### config.mk
export PLATFORM = ihp-sg13g2
export DESIGN_NAME = instr_sequencer
export DESIGN_NICKNAME = d
export VERILOG_FILES = /design/src/rtl/instr_seq_pkg.sv /design/src/rtl/seq_prog_mem.sv /design/src/rtl/instr_sequencer.sv
export SDC_FILE = /design/constraint.sdc
export NUM_CORES = 1
export LEC_CHECK = 0
export BUFFER_PORTS_ARGS = -buffer_cell sg13g2_buf_2
export CORE_MARGIN = 18
export CORE_UTILIZATION = 49
export DETAILED_ROUTE_END_ITERATION = 8
export PLACE_DENSITY = 0.69
export SLEW_MARGIN = 5
export SYNTH_ARGS = -nofsm -noshare
export SYNTH_HDL_FRONTEND = slang
export SYNTH_SLANG_ARGS = --single-unit
### constraint.sdc
create_clock -name clk -period 2 [get_ports clk]
set_clock_uncertainty 0.05 [all_clocks]
set_input_delay 0.4 -clock clk [delete_from_list [all_inputs] [get_ports clk]]
set_output_delay 0.4 -clock clk [all_outputs]
set_load 0.005 [all_outputs]
### src/rtl/instr_seq_pkg.sv
// instr_seq_pkg: shared state type and defaults for instr_sequencer (S_HOLD exists only with INSTR_SEQ_STEP_EN)
package instr_seq_pkg;
  localparam int INSTR_W = 16;
  localparam int DEF_DEPTH = 16;
  localparam int DEF_TIMEOUT = 15;
  typedef enum logic [3:0] {
    S_IDLE,
    S_FETCH,
    S_ISSUE,
    S_LOAD,
    S_CALC,
    S_WAIT,
    S_ADV,
    S_FAULT
`ifdef INSTR_SEQ_STEP_EN
    , S_HOLD
`endif
  } seq_state_e;
endpackage

### src/rtl/seq_prog_mem.sv
// seq_prog_mem: DEPTH x 16 program store, synchronous write, asynchronous read, contents survive reset
module seq_prog_mem
  import instr_seq_pkg::*;
#(
  parameter int DEPTH = DEF_DEPTH,
  localparam int AW = $clog2(DEPTH)
) (
  input  logic               clk,
  input  logic               we,
  input  logic [AW-1:0]      waddr,
  input  logic [INSTR_W-1:0] wdata,
  input  logic [AW-1:0]      raddr,
  output logic [INSTR_W-1:0] rdata
);
  logic [INSTR_W-1:0] mem [DEPTH];
  // single write port; no reset so the program outlives a sequencer reset
  always_ff @(posedge clk)
    if (we) mem[waddr] <= wdata;
  assign rdata = mem[raddr];
endmodule

### src/rtl/instr_sequencer.sv
// instr_sequencer: issues stored instructions to the control unit with en_i/en_s/en_c, captures results, watchdog on done (INSTR_SEQ_STEP_EN adds single-step HOLD)
module instr_sequencer
  import instr_seq_pkg::*;
#(
  parameter int DEPTH = DEF_DEPTH,
  parameter int TIMEOUT = DEF_TIMEOUT,
  localparam int AW = $clog2(DEPTH)
) (
  input  logic               clk,
  input  logic               reset,
  input  logic               prog_we,
  input  logic [AW-1:0]      prog_addr,
  input  logic [INSTR_W-1:0] prog_data,
  input  logic [AW-1:0]      last_addr,
  input  logic               start,
`ifdef INSTR_SEQ_STEP_EN
  input  logic               step,
`endif
  input  logic               cu_done,
  input  logic [INSTR_W-1:0] cu_d_out,
  output logic [INSTR_W-1:0] instruction,
  output logic               en_i,
  output logic               en_s,
  output logic               en_c,
  output logic [AW-1:0]      pc,
  output logic [INSTR_W-1:0] result,
  output logic               result_valid,
  output logic               busy,
  output logic               finished,
  output logic               error
);
  localparam int WW = $clog2(TIMEOUT + 1);
  seq_state_e state, state_n;
  logic [AW-1:0] end_q;
  logic [WW-1:0] wdog;
  logic [INSTR_W-1:0] mem_rdata;
  logic last;
  assign last = pc == end_q;
  seq_prog_mem #(.DEPTH(DEPTH)) u_mem (
    .clk(clk),
    .we(prog_we && state == S_IDLE),
    .waddr(prog_addr),
    .wdata(prog_data),
    .raddr(pc),
    .rdata(mem_rdata)
  );
  // state register
  always_ff @(posedge clk or posedge reset)
    if (reset) state <= S_IDLE;
    else state <= state_n;
  // next state and strobes; done wins over the watchdog in the same WAIT cycle
  always_comb begin
    state_n = state;
    case (state)
      S_IDLE:  state_n = start ? S_FETCH : S_IDLE;
      S_FETCH: state_n = S_ISSUE;
      S_ISSUE: state_n = S_LOAD;
      S_LOAD:  state_n = S_CALC;
      S_CALC:  state_n = S_WAIT;
      S_WAIT:  state_n = cu_done ? S_ADV : wdog == WW'(TIMEOUT) ? S_FAULT : S_WAIT;
`ifdef INSTR_SEQ_STEP_EN
      S_ADV:   state_n = last ? S_IDLE : S_HOLD;
      S_HOLD:  state_n = step ? S_FETCH : S_HOLD;
`else
      S_ADV:   state_n = last ? S_IDLE : S_FETCH;
`endif
      default: state_n = S_IDLE;
    endcase
    en_i = state == S_ISSUE;
    en_s = state == S_LOAD;
    en_c = state == S_CALC;
    result_valid = state == S_ADV;
    finished = state == S_ADV && last;
    busy = state != S_IDLE;
  end
  // datapath: program bounds, fetch latch, watchdog, result capture, sticky fault
  always_ff @(posedge clk or posedge reset)
    if (reset) begin
      end_q <= '0;
      pc <= '0;
      instruction <= '0;
      wdog <= '0;
      result <= '0;
      error <= 1'b0;
    end else begin
      if (state == S_IDLE && start) begin
        end_q <= last_addr;
        pc <= '0;
        error <= 1'b0;
      end
      if (state == S_FETCH) instruction <= mem_rdata;
      wdog <= state == S_WAIT ? wdog + WW'(1) : '0;
      if (state == S_WAIT && cu_done) result <= cu_d_out;
      if (state == S_ADV && !last) pc <= pc + AW'(1);
      if (state == S_FAULT) error <= 1'b1;
    end
endmodule

==> impl_results.html, run 1 <==
<table>
<tr><th>Metric</th><th>Value</th></tr>
<tr><th colspan="2">Outcome</th></tr>
<tr><td>Outcome</td><td>complete, no violations</td></tr>
<tr><th colspan="2">CTS</th></tr>
<tr><td>Clock tree from TritonCTS</td><td>done</td></tr>
<tr><td>Clock buffers created by TritonCTS</td><td>between 40 and 50</td></tr>
<tr><td>Number of setup buffers added after CTS</td><td>0</td></tr>
<tr><td>Clock Latency Late Sink</td><td>approximately 300 ps</td></tr>
<tr><td>Number of levels the H-tree was split into</td><td>3</td></tr>
<tr><td>TritonCTS Sinks</td><td>between 300 and 400</td></tr>
<tr><td>Cells resized by post-CTS repair</td><td>0</td></tr>
<tr><td>Number of hold-repair buffers added at the cts stage</td><td>0</td></tr>
<tr><td>Clock tree buffer depth</td><td>3</td></tr>
<tr><td>Clock root buffer</td><td>sg13g2_buf_8</td></tr>
<tr><td>Clock transition at the register clock pins on the worst setup and hold paths after CTS</td><td>~30 ps</td></tr>
<tr><th colspan="2">Timing</th></tr>
<tr><td>Max Clk Rate</td><td>slightly above 0.6 GHz</td></tr>
<tr><td>Actual slew at the worst max-slew pin</td><td>~440 ps</td></tr>
<tr><td>Endpoints failing setup</td><td>0</td></tr>
<tr><td>Slack of the critical path</td><td>about 350 ps</td></tr>
<tr><td>Setup Total Neg Slack</td><td>0 ps</td></tr>
<tr><td>Number of max-fanout violations in the final report</td><td>0</td></tr>
<tr><td>Setup repair after global routing missed its margin</td><td>no</td></tr>
<tr><td>Number of failing hold endpoints at the final stage</td><td>0</td></tr>
<tr><td>Min cycle time layout</td><td>between 1500 and 2000 ps</td></tr>
<tr><td>Max_slew headroom</td><td>between 80% and 90%</td></tr>
<tr><td>Period utilization</td><td>a little over 80%</td></tr>
<tr><td>Total count of max-transition violations in the final report</td><td>0</td></tr>
<tr><th colspan="2">Place</th></tr>
<tr><td>Worst slack at placement</td><td>around 200 ps</td></tr>
<tr><td>Area of placed instances</td><td>~28000 um^2</td></tr>
<tr><td>Estimated wirelength of the detail-placed design</td><td>~33000 um</td></tr>
<tr><td>RD Place Congestion</td><td>about 0.47</td></tr>
<tr><td>Number of buffers inserted by port buffering</td><td>87</td></tr>
<tr><th colspan="2">Layout</th></tr>
<tr><td>Filler Cell Count</td><td>~2500</td></tr>
<tr><td>Register area</td><td>14890 um^2</td></tr>
<tr><td>Commonest cells after routing, fill and taps aside</td><td>309 x sg13g2_mux2_1, 304 x sg13g2_dfrbpq_1, 256 x sg13g2_tiehi, 108 x sg13g2_buf_2, 97 x sg13g2_buf_1</td></tr>
<tr><td>Layout cell share with drive strength beyond 1</td><td>between 10% and 20%</td></tr>
<tr><td>Most common cell after layout, fill and taps aside</td><td>sg13g2_mux2_1</td></tr>
<tr><td>Multi-input gate area in the final layout</td><td>9326 um^2</td></tr>
<tr><td>Final standard cell area without fillers</td><td>around 30000 um^2</td></tr>
<tr><td>Net count, final</td><td>1387</td></tr>
<tr><td>Diodes inserted</td><td>0</td></tr>
<tr><td>Synthesis-to-finish area growth</td><td>17.80%</td></tr>
<tr><th colspan="2">Setup path</th></tr>
<tr><td>Data required time at the worst endpoint</td><td>between 1500 and 2000 ps</td></tr>
<tr><td>CP Max Fanout</td><td>6</td></tr>
<tr><td>Worst Path Class, Setup</td><td>register to output pin</td></tr>
<tr><td>Critical path launch point type</td><td>register</td></tr>
<tr><td>Terminus of the critical flop-to-flop path</td><td>u_mem.mem[15][12]$_DFFE_PP_</td></tr>
<tr><td>Setup crit start</td><td>pc[1]$_DFFE_PP0P_</td></tr>
<tr><td>Worst r2r src</td><td>state[1]$_DFF_PP0_</td></tr>
<tr><td>CP cell instances</td><td>xor2_1 &gt; or4_1 &gt; nor2_1 &gt; buf_2</td></tr>
<tr><td>Worst path bufs/invs</td><td>1</td></tr>
<tr><td>Worst R2R Path Depth</td><td>5</td></tr>
<tr><td>CP Depth</td><td>4</td></tr>
<tr><td>Highest cell delay on the worst timing path</td><td>between 300 and 400 ps</td></tr>
<tr><td>Critical path arrival</td><td>approximately 1200 ps</td></tr>
<tr><td>Cell family with the largest share of critical-path delay</td><td>simple AND/OR/NAND/NOR gates</td></tr>
<tr><td>Termination of the worst setup path</td><td>finished</td></tr>
<tr><td>Worst setup slack for register-to-register paths</td><td>around 380 ps</td></tr>
<tr><td>Critical-path top delay cell</td><td>sg13g2_dfrbpq_1</td></tr>
<tr><td>Kind of capture point of the worst setup path</td><td>output pin</td></tr>
<tr><th colspan="2">Routing</th></tr>
<tr><td>Via density per instance</td><td>just under 6</td></tr>
<tr><td>Metal3 wire length</td><td>approximately 20000 um</td></tr>
<tr><td>WL per Instance</td><td>between 30 and 40 um</td></tr>
<tr><td>Uppermost signal routing layer after detailed routing</td><td>Metal5</td></tr>
<tr><td>Remaining design rule violation count</td><td>0</td></tr>
<tr><td>Sum of routed wire segments on Metal2</td><td>about 23000 um</td></tr>
<tr><td>Number of detailed-routing iterations run before antenna repair</td><td>4</td></tr>
<tr><td>Metal4 Routed Length</td><td>between 600 and 700 um</td></tr>
<tr><td>Routed wire length</td><td>43780 um</td></tr>
<tr><td>Drt initial violations</td><td>290</td></tr>
<tr><td>Vias post-DR</td><td>around 7900</td></tr>
<tr><td>Number of nets with antenna violations after routing</td><td>0</td></tr>
<tr><th colspan="2">Synth</th></tr>
<tr><td>Proportion of synthesized chip area in sequential cells</td><td>just under 60%</td></tr>
<tr><td>Number of warnings reported in the yosys synthesis log</td><td>1</td></tr>
<tr><td>Area of the mapped netlist</td><td>roughly 25000 um^2</td></tr>
<tr><td>Register bit total from synthesis</td><td>304</td></tr>
<tr><td>Dominant cell type by area after synthesis</td><td>sg13g2_dfrbpq_1</td></tr>
<tr><td>Largest cells by area after synthesis</td><td>sg13g2_dfrbpq_1 59%, sg13g2_mux2_1 22%, sg13g2_mux4_1 9.4%</td></tr>
<tr><td>Per-instance average area after synthesis</td><td>27.60 um^2</td></tr>
<tr><td>Unique cell type count in the Yosys netlist</td><td>32</td></tr>
<tr><td>Area share of the leading cell type in the synthesized netlist</td><td>58.53%</td></tr>
<tr><td>Gate count of the mapped netlist</td><td>~900</td></tr>
<tr><th colspan="2">Global routing</th></tr>
<tr><td>GRT Residual Overflow</td><td>0</td></tr>
<tr><td>Wire length of the first global-routing pass</td><td>around 66000 um</td></tr>
<tr><td>Number of global-route vias before repair</td><td>~9000</td></tr>
<tr><td>Initial antenna violation count</td><td>0</td></tr>
<tr><td>Overall global routing resource usage</td><td>8.253%</td></tr>
<tr><td>Largest net degree at the start of global routing</td><td>9</td></tr>
<tr><th colspan="2">Die</th></tr>
<tr><td>Overall die width</td><td>263.9 um</td></tr>
<tr><td>Site Rows</td><td>60</td></tr>
<tr><td>Die ar.</td><td>between 60000 and 70000 um^2</td></tr>
<tr><td>I/O pins</td><td>between 80 and 90</td></tr>
<tr><td>Starting density of the core</td><td>49.31%</td></tr>
<tr><td>Vertical extent of the die</td><td>about 260 um</td></tr>
<tr><td>Core Area</td><td>just over 50000 um^2</td></tr>
<tr><td>Tap cell instance count</td><td>0</td></tr>
<tr><th colspan="2">Power and ir drop</th></tr>
<tr><td>Register share of total power</td><td>a little under three fifths</td></tr>
<tr><td>Cell Pwr Density</td><td>~740 nW/um^2</td></tr>
<tr><td>Fraction of power spent switching nets</td><td>a little under a fifth</td></tr>
<tr><td>Switching power of the nets</td><td>4.204 mW</td></tr>
<tr><td>Leak</td><td>1563 nW</td></tr>
<tr><td>Internal power summed over all cells</td><td>about 18 mW</td></tr>
<tr><td>Worst supply voltage drop on vdd</td><td>between 0.01 and 0.015 V</td></tr>
<tr><td>Relative contribution of the clock network to total power</td><td>roughly 22%</td></tr>
<tr><td>Part of the total power dissipated in combinational logic</td><td>slightly above 20%</td></tr>
<tr><th colspan="2">Hold path</th></tr>
<tr><td>Classification of the worst-slack hold path</td><td>primary input to register</td></tr>
<tr><th colspan="2">Flow run</th></tr>
<tr><td>Maximum capacitance violations</td><td>0</td></tr>
</table>
worst min path at each step:
| stage | slack [ps] | start | cells after the start | end |
|---|---|---|---|---|
| after detailed placement | 250 | error$_DFFE_PP0P_ | 2 | error$_DFFE_PP0P_ |
| final | 240 | last_addr[0] | 2 | end_q[0]$_DFFE_PP0P_ |
| after floorplan | 230 | error$_DFFE_PP0P_ | 2 | error$_DFFE_PP0P_ |
| after global routing | 200 | cu_d_out[9] | 2 | result[9]$_DFFE_PP0P_ |
| after CTS | 210 | cu_d_out[9] | 2 | result[9]$_DFFE_PP0P_ |
| after global placement | 230 | error$_DFFE_PP0P_ | 2 | error$_DFFE_PP0P_ |
cells in the mapped netlist:
cell and n:
sg13g2_a221oi_1 1, sg13g2_a21o_1 3, sg13g2_nand2_1 44, sg13g2_mux2_1 309
sg13g2_nand4_1 7, sg13g2_buf_2 15, sg13g2_mux4_1 63, sg13g2_xor2_1 6
sg13g2_xnor2_1 3, sg13g2_nor2_2 1, sg13g2_and3_1 2, sg13g2_and2_1 2
sg13g2_a21oi_1 2, sg13g2_nor4_2 1, sg13g2_nor2b_1 4, sg13g2_a22oi_1 16
sg13g2_buf_1 51, sg13g2_o21ai_1 1, sg13g2_nor3_2 2, sg13g2_nand3_1 6
sg13g2_or4_1 2, sg13g2_inv_1 8, sg13g2_nand2b_1 12, sg13g2_buf_4 14
sg13g2_nor2_1 20, sg13g2_or3_1 1, sg13g2_or2_1 2, sg13g2_buf_8 14
sg13g2_nand3b_1 2, sg13g2_buf_16 3, sg13g2_dfrbpq_1 304, sg13g2_tiehi 1
per-layer routing:
layer   global-route usage [%]  vias to the layer above
Metal1                       -                     4229
Metal2                   19.57                     3599
Metal3                   13.88                       61
Metal4                  0.1117                        2
Metal5                       0                        -
cells by family after synthesis:
| family | Yosys count | share of synthesized area, % |
|---|---|---|
| AND/OR/NAND/NOR | 108 | 3.672 |
| other | 1 | 0.02852 |
| multiplexers | 372 | 31.47 |
| buffers and inverters | 105 | 4.792 |
| XOR/XNOR | 9 | 0.5134 |
| flip-flops | 304 | 58.53 |
| AO/OA/AOI/OAI | 23 | 0.9959 |
state kept, by name (all words and copies together) (netlist names):
name and flops:
u_mem.mem 256, instruction 16, result 16, end_q 4, pc 4, wdog 4
state 3, error 1
cell type report:
cell class              count  share of cell area, %
flip-flops and latches    304                  49.69
multi-input cells         512                  31.11
inverters                   8                 0.1453
repair buffers            213                  6.096
clock buffers              49                  6.761
tie cells                 256                  6.199
through the flow:
stage | instances | util, % | hold WS (ps) | power, mW
final | 1342 | 58.09 | 243.3 | 22.22
after global routing | 1342 | 58.09 | 202.6 | 23.05
after CTS | 1342 | 58.09 | 213.5 | 22.34
after detailed placement | 1293 | 54.16 | 252.7 | 17.38
after global placement | 1293 | 54.16 | 232.5 | 17.25
after floorplan | 1177 | - | 230.0 | 16.08
power by group through the flow:
stage | clock network (mW) | logic (mW) | registers [mW]
after floorplan | 0 | 3.63 | 12.4
after global placement | 0 | 4.46 | 12.8
after detailed placement | 0 | 4.53 | 12.8
after CTS | 4.99 | 4.57 | 12.8
after global routing | 5.18 | 4.90 | 13.0
final | 4.94 | 4.53 | 12.8
No activity file was read; power rests on OpenSTA's default activity.
==> run 2: changes to the inputs <==
--- a/config.mk
+++ b/config.mk
@@ -9,7 +9,7 @@
 export CORE_MARGIN = 18
 export CORE_UTILIZATION = 49
 export DETAILED_ROUTE_END_ITERATION = 8
-export PLACE_DENSITY = 0.69
+export PLACE_DENSITY = 0.72
 export SLEW_MARGIN = 5
 export SYNTH_ARGS = -nofsm -noshare
 export SYNTH_HDL_FRONTEND = slang
==> constraint.sdc (replaced) <==
create_clock -name clk -period 1.4 [get_ports clk]
set_clock_uncertainty 0.05 [all_clocks]
set_input_delay 0.28 -clock clk [delete_from_list [all_inputs] [get_ports clk]]
set_output_delay 0.28 -clock clk [all_outputs]
set_load 0.005 [all_outputs]
==> run 2 against run 1 <==
Clock-buffer cell count did not move. Via count rose by 1.4%. Final cell count rose by 2.0%. Power rose by 45%. Critical path depth rose by 1. Routed wire length rose by 2.8%. Utilization rose by 1.6 points. First-iteration DRC count rose by 10%. Non-clock buffer count rose by 27. Critical endpoint is now u_mem.mem[10][11]$_DFFE_PP_. Highest routed layer is now Metal4.
==> impl_results.html, run 2 (synthesized netlist as in run 1, its figures left out) <==
<table>
<tr><th>Metric</th><th>Value</th></tr>
<tr><th colspan="2">Routing</th></tr>
<tr><td>Routed wire length</td><td>~45000 um</td></tr>
<tr><td>Remaining design rule violation count</td><td>0</td></tr>
<tr><td>Number of nets with antenna violations after routing</td><td>0</td></tr>
<tr><td>Via density per instance</td><td>roughly 5.8</td></tr>
<tr><td>WL per Instance</td><td>32.88 um</td></tr>
<tr><td>Vias post-DR</td><td>about 8000</td></tr>
<tr><td>Drt initial violations</td><td>roughly 320</td></tr>
<tr><td>Number of detailed-routing iterations run before antenna repair</td><td>4</td></tr>
<tr><th colspan="2">Hold path</th></tr>
<tr><td>Worst Hold Launch</td><td>cu_d_out[15]</td></tr>
<tr><td>Endpoint, Worst Hold</td><td>result[15]$_DFFE_PP0P_</td></tr>
<tr><td>Worst Hold Path Cells</td><td>2</td></tr>
<tr><td>Classification of the worst-slack hold path</td><td>primary input to register</td></tr>
<tr><th colspan="2">Timing</th></tr>
<tr><td>Period utilization</td><td>a little over nine tenths</td></tr>
<tr><td>Setup Total Neg Slack</td><td>0 ps</td></tr>
<tr><td>Min cycle time layout</td><td>approximately 1400 ps</td></tr>
<tr><td>Endpoints failing setup</td><td>0</td></tr>
<tr><td>Max_slew headroom</td><td>87.46%</td></tr>
<tr><td>Total count of max-transition violations in the final report</td><td>0</td></tr>
<tr><td>Number of max-fanout violations in the final report</td><td>0</td></tr>
<tr><td>Number of failing hold endpoints at the final stage</td><td>0</td></tr>
<tr><td>Setup repair after global routing missed its margin</td><td>yes</td></tr>
<tr><td>Max Clk Rate</td><td>about 0.74 GHz</td></tr>
<tr><td>Slack of the critical path</td><td>between 40 and 50 ps</td></tr>
<tr><td>Actual slew at the worst max-slew pin</td><td>roughly 310 ps</td></tr>
<tr><th colspan="2">Global routing</th></tr>
<tr><td>Initial antenna violation count</td><td>0</td></tr>
<tr><td>Overall global routing resource usage</td><td>between 8 and 9%</td></tr>
<tr><td>GRT Residual Overflow</td><td>0</td></tr>
<tr><td>Number of global-route vias before repair</td><td>about 9000</td></tr>
<tr><td>Wire length of the first global-routing pass</td><td>approximately 67000 um</td></tr>
<tr><td>Largest net degree at the start of global routing</td><td>9</td></tr>
<tr><th colspan="2">Layout</th></tr>
<tr><td>Register bank with the most flops</td><td>u_mem.mem</td></tr>
<tr><td>Layout cell share with drive strength beyond 1</td><td>between 10% and 20%</td></tr>
<tr><td>Net count, final</td><td>about 1400</td></tr>
<tr><td>Most common cell after layout, fill and taps aside</td><td>sg13g2_mux2_1</td></tr>
<tr><td>Commonest cells after routing, fill and taps aside</td><td>309 x sg13g2_mux2_1, 300 x sg13g2_dfrbpq_1, 256 x sg13g2_tiehi, 118 x sg13g2_buf_2, 71 x sg13g2_buf_1</td></tr>
<tr><td>Synthesis-to-finish area growth</td><td>20.96%</td></tr>
<tr><td>Count of placed standard cells in the final layout, fillers left out</td><td>approximately 1400</td></tr>
<tr><td>Diodes inserted</td><td>0</td></tr>
<tr><td>Final standard cell area without fillers</td><td>just over 30000 um^2</td></tr>
<tr><td>Flip-flop count of the largest register after layout</td><td>256</td></tr>
<tr><td>Largest registers ranked by flip-flop count</td><td>u_mem.mem: 256 flops, instruction: 16 flops, result: 16 flops</td></tr>
<tr><th colspan="2">Die</th></tr>
<tr><td>Starting density of the core</td><td>about half</td></tr>
<tr><td>I/O pins</td><td>between 80 and 90</td></tr>
<tr><td>Core Area</td><td>51600 um^2</td></tr>
<tr><td>Die ar.</td><td>between 60000 and 70000 um^2</td></tr>
<tr><td>Tap cell instance count</td><td>0</td></tr>
<tr><td>Site Rows</td><td>60</td></tr>
<tr><td>Overall die width</td><td>between 200 and 300 um</td></tr>
<tr><td>Vertical extent of the die</td><td>~260 um</td></tr>
<tr><th colspan="2">Setup path</th></tr>
<tr><td>Critical path launch point type</td><td>register</td></tr>
<tr><td>Worst r2r src</td><td>state[0]$_DFF_PP0_</td></tr>
<tr><td>Critical path arrival</td><td>around 1500 ps</td></tr>
<tr><td>Worst path bufs/invs</td><td>1</td></tr>
<tr><td>Worst Path Class, Setup</td><td>register to register</td></tr>
<tr><td>CP cell instances</td><td>or2_1 &gt; or4_1 &gt; nor2_1 &gt; buf_4 &gt; mux2_1</td></tr>
<tr><td>Critical-path top delay cell</td><td>sg13g2_or4_1</td></tr>
<tr><td>Worst setup slack for register-to-register paths</td><td>approximately 43 ps</td></tr>
<tr><td>Data required time at the worst endpoint</td><td>around 1500 ps</td></tr>
<tr><td>Kind of capture point of the worst setup path</td><td>register</td></tr>
<tr><td>Cell family with the largest share of critical-path delay</td><td>simple AND/OR/NAND/NOR gates</td></tr>
<tr><td>CP Max Fanout</td><td>7</td></tr>
<tr><td>Highest cell delay on the worst timing path</td><td>280 ps</td></tr>
<tr><td>Terminus of the critical flop-to-flop path</td><td>u_mem.mem[10][11]$_DFFE_PP_</td></tr>
<tr><td>Worst R2R Path Depth</td><td>5</td></tr>
<tr><th colspan="2">Power and ir drop</th></tr>
<tr><td>Worst supply voltage drop on vdd</td><td>~0.012 V</td></tr>
<tr><td>Leak</td><td>about 1500 nW</td></tr>
<tr><td>Total Power Consumption</td><td>roughly 32 mW</td></tr>
<tr><td>Cell Pwr Density</td><td>1043 nW/um^2</td></tr>
<tr><th colspan="2">Outcome</th></tr>
<tr><td>Outcome</td><td>complete, no violations</td></tr>
<tr><th colspan="2">Place</th></tr>
<tr><td>Estimated wirelength of the detail-placed design</td><td>roughly 33000 um</td></tr>
<tr><td>Area of placed instances</td><td>between 20000 and 30000 um^2</td></tr>
<tr><td>Worst slack at placement</td><td>-55.88 ps</td></tr>
<tr><td>Number of buffers inserted by port buffering</td><td>87</td></tr>
<tr><td>Placed cell count</td><td>1315</td></tr>
<tr><td>RD Place Congestion</td><td>around 0.47</td></tr>
<tr><th colspan="2">CTS</th></tr>
<tr><td>Number of levels the H-tree was split into</td><td>3</td></tr>
<tr><td>Clock buffers created by TritonCTS</td><td>47</td></tr>
<tr><td>TritonCTS Sinks</td><td>just over 300</td></tr>
<tr><td>Clock root buffer</td><td>sg13g2_buf_8</td></tr>
<tr><td>Clock tree from TritonCTS</td><td>done</td></tr>
<tr><td>Clock Latency Late Sink</td><td>300 ps</td></tr>
<tr><td>Clock tree buffer depth</td><td>3</td></tr>
<tr><td>Clock transition at the register clock pins on the worst setup and hold paths after CTS</td><td>about 30 ps</td></tr>
<tr><th colspan="2">Flow run</th></tr>
<tr><td>Maximum capacitance violations</td><td>0</td></tr>
</table>
==> run 2: cell count changes in the layout (fill, tap and decap cells not counted), sizes merged <==
cell	change
buf	+27
==> run 2: where the power goes <==
part	switching [mW]	internal (mW)	total, mW
clock network	2.50	4.61	7.11
logic	2.30	4.49	6.79
registers	1.31	16.9	18.2
total	6.11	26.0	32.1
==> run 2: worst reg2reg max path, delay by kind of cell (launching register included) <==
kind,cells,stage delay (ps)
AND/OR/NAND/NOR,3,600
buffers and inverters,1,190
flip-flops,1,220
multiplexers,1,180
==> run 2: how the worst max path moves through the flow <==
| stage | startpoint | slack [ps] | depth (start not counted) | to |
|---|---|---|---|---|
| final | state[0]$_DFF_PP0_ | 40 | 5 | u_mem.mem[10][11]$_DFFE_PP_ |
| after global routing | state[0]$_DFF_PP0_ | -40 | 5 | u_mem.mem[9][8]$_DFFE_PP_ |
| after CTS | state[1]$_DFF_PP0_ | 5 | 5 | finished |
| after detailed placement | prog_addr[3] | -60 | 6 | u_mem.mem[11][12]$_DFFE_PP_ |
| after global placement | prog_we | -50 | 6 | u_mem.mem[11][13]$_DFFE_PP_ |
| after floorplan | reset | 20 | 1 | end_q[0]$_DFFE_PP0P_ |
==> run 2: stage by stage <==
stage	util [%]	hold WS, ps
after floorplan	-	230.0
after global placement	55.59	233.0
after detailed placement	55.59	241.5
after CTS	59.57	95.42
after global routing	59.64	89.09
final	59.64	124.5
==> run 2: per-layer routing <==
| metal | routed length (um) | share of wire (%) | GRT usage [%] |
|---|---|---|---|
| Metal2 | 23230 | 52 | 19.37 |
| Metal5 | 0 | 0 | 0 |
| Metal3 | 21250 | 47 | 14.64 |
| Metal4 | 539 | 1.2 | 0.2048 |
==> run 2: cell type report <==
class	instances	area, um^2
multi-input combinational	512	9341
tie	256	1858
inverter	8	45.36
fill	2419	20820
timing repair buffer	240	2607
clock buffer	49	2027
sequential	304	14900
==> run 2: repair_timing <==
item / in CTS / in global routing
resized for setup: 7 / 4
hold buffers: 0 / 0
pin swaps: 1 / 1
setup buffers: 1 / 4
setup endpoints to repair: 14 / 35
==> run 3: changes to the inputs <==
--- a/config.mk
+++ b/config.mk
@@ -9,6 +9,7 @@
 export CORE_MARGIN = 18
 export CORE_UTILIZATION = 49
 export DETAILED_ROUTE_END_ITERATION = 8
+export GPL_TIMING_DRIVEN = 0
 export PLACE_DENSITY = 0.72
 export SLEW_MARGIN = 5
 export SYNTH_ARGS = -nofsm -noshare
==> run 3 against run 2 <==
Sequential share of layout area is 1.8 points lower. First-iteration DRC count fell by 3.4%. Via count increased by 4.0%. The run now ends with setup timing unresolved. Largest power group unchanged. Register-to-register slack hardly changed. Critical path type is now register to output pin.
==> impl_results.html, run 3 (synthesized netlist as in run 1, its figures left out) <==
<table>
<tr><th>Metric</th><th>Value</th></tr>
<tr><th colspan="2">Routing</th></tr>
<tr><td>Drt initial violations</td><td>308</td></tr>
<tr><td>WL per Instance</td><td>32.92 um</td></tr>
<tr><td>Vias post-DR</td><td>around 8300</td></tr>
<tr><td>Number of nets with antenna violations after routing</td><td>0</td></tr>
<tr><td>Routed wire length</td><td>about 47000 um</td></tr>
<tr><td>Number of detailed-routing iterations run before antenna repair</td><td>4</td></tr>
<tr><td>Via density per instance</td><td>around 5.9</td></tr>
<tr><td>Remaining design rule violation count</td><td>0</td></tr>
<tr><th colspan="2">Setup path</th></tr>
<tr><td>Critical path launch point type</td><td>register</td></tr>
<tr><td>Data required time at the worst endpoint</td><td>approximately 1100 ps</td></tr>
<tr><td>Kind of capture point of the worst setup path</td><td>output pin</td></tr>
<tr><td>Terminus of the critical flop-to-flop path</td><td>u_mem.mem[12][9]$_DFFE_PP_</td></tr>
<tr><td>CP Max Fanout</td><td>7</td></tr>
<tr><td>Worst Path Class, Setup</td><td>register to output pin</td></tr>
<tr><td>Worst r2r src</td><td>state[1]$_DFF_PP0_</td></tr>
<tr><td>Worst setup slack for register-to-register paths</td><td>~40 ps</td></tr>
<tr><td>Critical-path top delay cell</td><td>sg13g2_dfrbpq_2</td></tr>
<tr><td>Worst R2R Path Depth</td><td>9</td></tr>
<tr><td>Highest cell delay on the worst timing path</td><td>230 ps</td></tr>
<tr><td>CP cell instances</td><td>buf_8 &gt; xor2_1 &gt; or4_1 &gt; nor2_2 &gt; buf_2</td></tr>
<tr><td>Worst path bufs/invs</td><td>2</td></tr>
<tr><td>Cell family with the largest share of critical-path delay</td><td>simple AND/OR/NAND/NOR gates</td></tr>
<tr><td>Critical path arrival</td><td>approximately 1100 ps</td></tr>
<tr><th colspan="2">Die</th></tr>
<tr><td>Overall die width</td><td>roughly 260 um</td></tr>
<tr><td>Core Area</td><td>51600 um^2</td></tr>
<tr><td>Vertical extent of the die</td><td>263.9 um</td></tr>
<tr><td>Starting density of the core</td><td>about half</td></tr>
<tr><td>Tap cell instance count</td><td>0</td></tr>
<tr><td>Site Rows</td><td>60</td></tr>
<tr><td>I/O pins</td><td>approximately 90</td></tr>
<tr><td>Die ar.</td><td>around 70000 um^2</td></tr>
<tr><th colspan="2">Layout</th></tr>
<tr><td>Register bank with the most flops</td><td>u_mem.mem</td></tr>
<tr><td>Most common cell after layout, fill and taps aside</td><td>sg13g2_mux2_1</td></tr>
<tr><td>Largest registers ranked by flip-flop count</td><td>u_mem.mem: 256 flops, instruction: 16 flops, result: 16 flops</td></tr>
<tr><td>Layout cell share with drive strength beyond 1</td><td>17.82%</td></tr>
<tr><td>Net count, final</td><td>roughly 1500</td></tr>
<tr><td>Final standard cell area without fillers</td><td>around 32000 um^2</td></tr>
<tr><td>Commonest cells after routing, fill and taps aside</td><td>309 x sg13g2_mux2_1, 299 x sg13g2_dfrbpq_1, 256 x sg13g2_tiehi, 112 x sg13g2_buf_1, 95 x sg13g2_buf_2</td></tr>
<tr><td>Synthesis-to-finish area growth</td><td>25.51%</td></tr>
<tr><td>Flip-flop count of the largest register after layout</td><td>256</td></tr>
<tr><td>Count of placed standard cells in the final layout, fillers left out</td><td>1414</td></tr>
<tr><td>Diodes inserted</td><td>0</td></tr>
<tr><th colspan="2">CTS</th></tr>
<tr><td>Clock tree buffer depth</td><td>3</td></tr>
<tr><td>Clock transition at the register clock pins on the worst setup and hold paths after CTS</td><td>roughly 30 ps</td></tr>
<tr><td>Clock tree from TritonCTS</td><td>done</td></tr>
<tr><td>Clock root buffer</td><td>sg13g2_buf_8</td></tr>
<tr><td>Number of levels the H-tree was split into</td><td>3</td></tr>
<tr><td>TritonCTS Sinks</td><td>~300</td></tr>
<tr><td>Clock Latency Late Sink</td><td>about 300 ps</td></tr>
<tr><td>Clock buffers created by TritonCTS</td><td>47</td></tr>
<tr><th colspan="2">Place</th></tr>
<tr><td>RD Place Congestion</td><td>approximately 0.47</td></tr>
<tr><td>Worst slack at placement</td><td>-793.9 ps</td></tr>
<tr><td>Estimated wirelength of the detail-placed design</td><td>between 30000 and 40000 um</td></tr>
<tr><td>Area of placed instances</td><td>about 28000 um^2</td></tr>
<tr><td>Number of buffers inserted by port buffering</td><td>69</td></tr>
<tr><td>Placed cell count</td><td>around 1300</td></tr>
<tr><th colspan="2">Global routing</th></tr>
<tr><td>Number of global-route vias before repair</td><td>between 9000 and 10000</td></tr>
<tr><td>Largest net degree at the start of global routing</td><td>9</td></tr>
<tr><td>Overall global routing resource usage</td><td>between 8 and 9%</td></tr>
<tr><td>Initial antenna violation count</td><td>0</td></tr>
<tr><td>Wire length of the first global-routing pass</td><td>roughly 69000 um</td></tr>
<tr><td>GRT Residual Overflow</td><td>0</td></tr>
<tr><th colspan="2">Hold path</th></tr>
<tr><td>Classification of the worst-slack hold path</td><td>primary input to register</td></tr>
<tr><td>Worst Hold Launch</td><td>cu_d_out[6]</td></tr>
<tr><td>Worst Hold Path Cells</td><td>2</td></tr>
<tr><td>Endpoint, Worst Hold</td><td>result[6]$_DFFE_PP0P_</td></tr>
<tr><th colspan="2">Timing</th></tr>
<tr><td>Endpoints failing setup</td><td>1</td></tr>
<tr><td>Period utilization</td><td>100.1%</td></tr>
<tr><td>Max_slew headroom</td><td>88.96%</td></tr>
<tr><td>Slack of the critical path</td><td>-1.482 ps</td></tr>
<tr><td>Actual slew at the worst max-slew pin</td><td>between 200 and 300 ps</td></tr>
<tr><td>Number of max-fanout violations in the final report</td><td>0</td></tr>
<tr><td>Setup repair after global routing missed its margin</td><td>yes</td></tr>
<tr><td>Number of failing hold endpoints at the final stage</td><td>0</td></tr>
<tr><td>Min cycle time layout</td><td>1401 ps</td></tr>
<tr><td>Setup Total Neg Slack</td><td>-1.482 ps</td></tr>
<tr><td>Total count of max-transition violations in the final report</td><td>0</td></tr>
<tr><td>Max Clk Rate</td><td>0.7135 GHz</td></tr>
<tr><th colspan="2">Outcome</th></tr>
<tr><td>Violated checks</td><td>setup timing</td></tr>
<tr><td>Outcome</td><td>complete, but fails checks</td></tr>
<tr><th colspan="2">Power and ir drop</th></tr>
<tr><td>Leak</td><td>1502 nW</td></tr>
<tr><td>Cell Pwr Density</td><td>just over 1000 nW/um^2</td></tr>
<tr><td>Worst supply voltage drop on vdd</td><td>about 0.0080 V</td></tr>
<tr><th colspan="2">Flow run</th></tr>
<tr><td>Maximum capacitance violations</td><td>0</td></tr>
</table>
[run 3: through the flow]
step	hold WS, ps	utilization [%]	total power, mW
6_report	119.6	61.89	32.42
5_1_grt	79.69	61.89	33.62
4_1_cts	92.52	60.34	32.35
3_5_place_dp	236.5	55.07	25.02
3_3_place_gp	235.2	54.11	24.66
2_1_floorplan	230.0	-	22.97
[run 3: layout make-up]
type                            count  area (um^2)
Timing Repair Buffer              195         2350
Tie cell                          256         1858
Buffer                             90         1359
Sequential cell                   304        14900
Fill cell                        2315        19660
Clock buffer                       49         2027
Inverter                            8        47.17
Multi-Input combinational cell    512         9395
[run 3: repair_timing]
| item | 4_1_cts | 5_1_grt |
|---|---|---|
| setup buffers | 21 | 37 |
| pin swaps | 10 | 11 |
| setup endpoints to repair | 223 | 214 |
| hold buffers | 0 | 0 |
| resized for setup | 110 | 68 |
[run 3: report_power, final]
part           total (mW)  internal (mW)  switching [mW]
Clock                7.09           4.61            2.48
Combinational        7.13           4.61            2.52
Sequential           18.2           16.9            1.29
Total                32.4           26.1            6.29
[run 3: worst max path at each step]
stage,depth (start not counted),to,slack [ps],start
CTS,5,finished,-20,pc[1]$_DFFE_PP0P_
detailed placement,9,instruction[13]$_DFFE_PP0P_,-790,pc[0]$_DFFE_PP0P_
global route,5,finished,-80,pc[1]$_DFFE_PP0P_
floorplan,1,end_q[0]$_DFFE_PP0P_,20,reset
finish,5,finished,-1,pc[1]$_DFFE_PP0P_
global placement,2,instruction[9]$_DFFE_PP0P_,-460,reset
[run 3: routing by layer]
layer	track usage, %	vias up	wire, um
Metal5	0	-	46
Metal4	0.06205	7	1094
Metal3	13.96	92	20500
Metal2	21.54	3838	24910
Metal1	-	4385	-
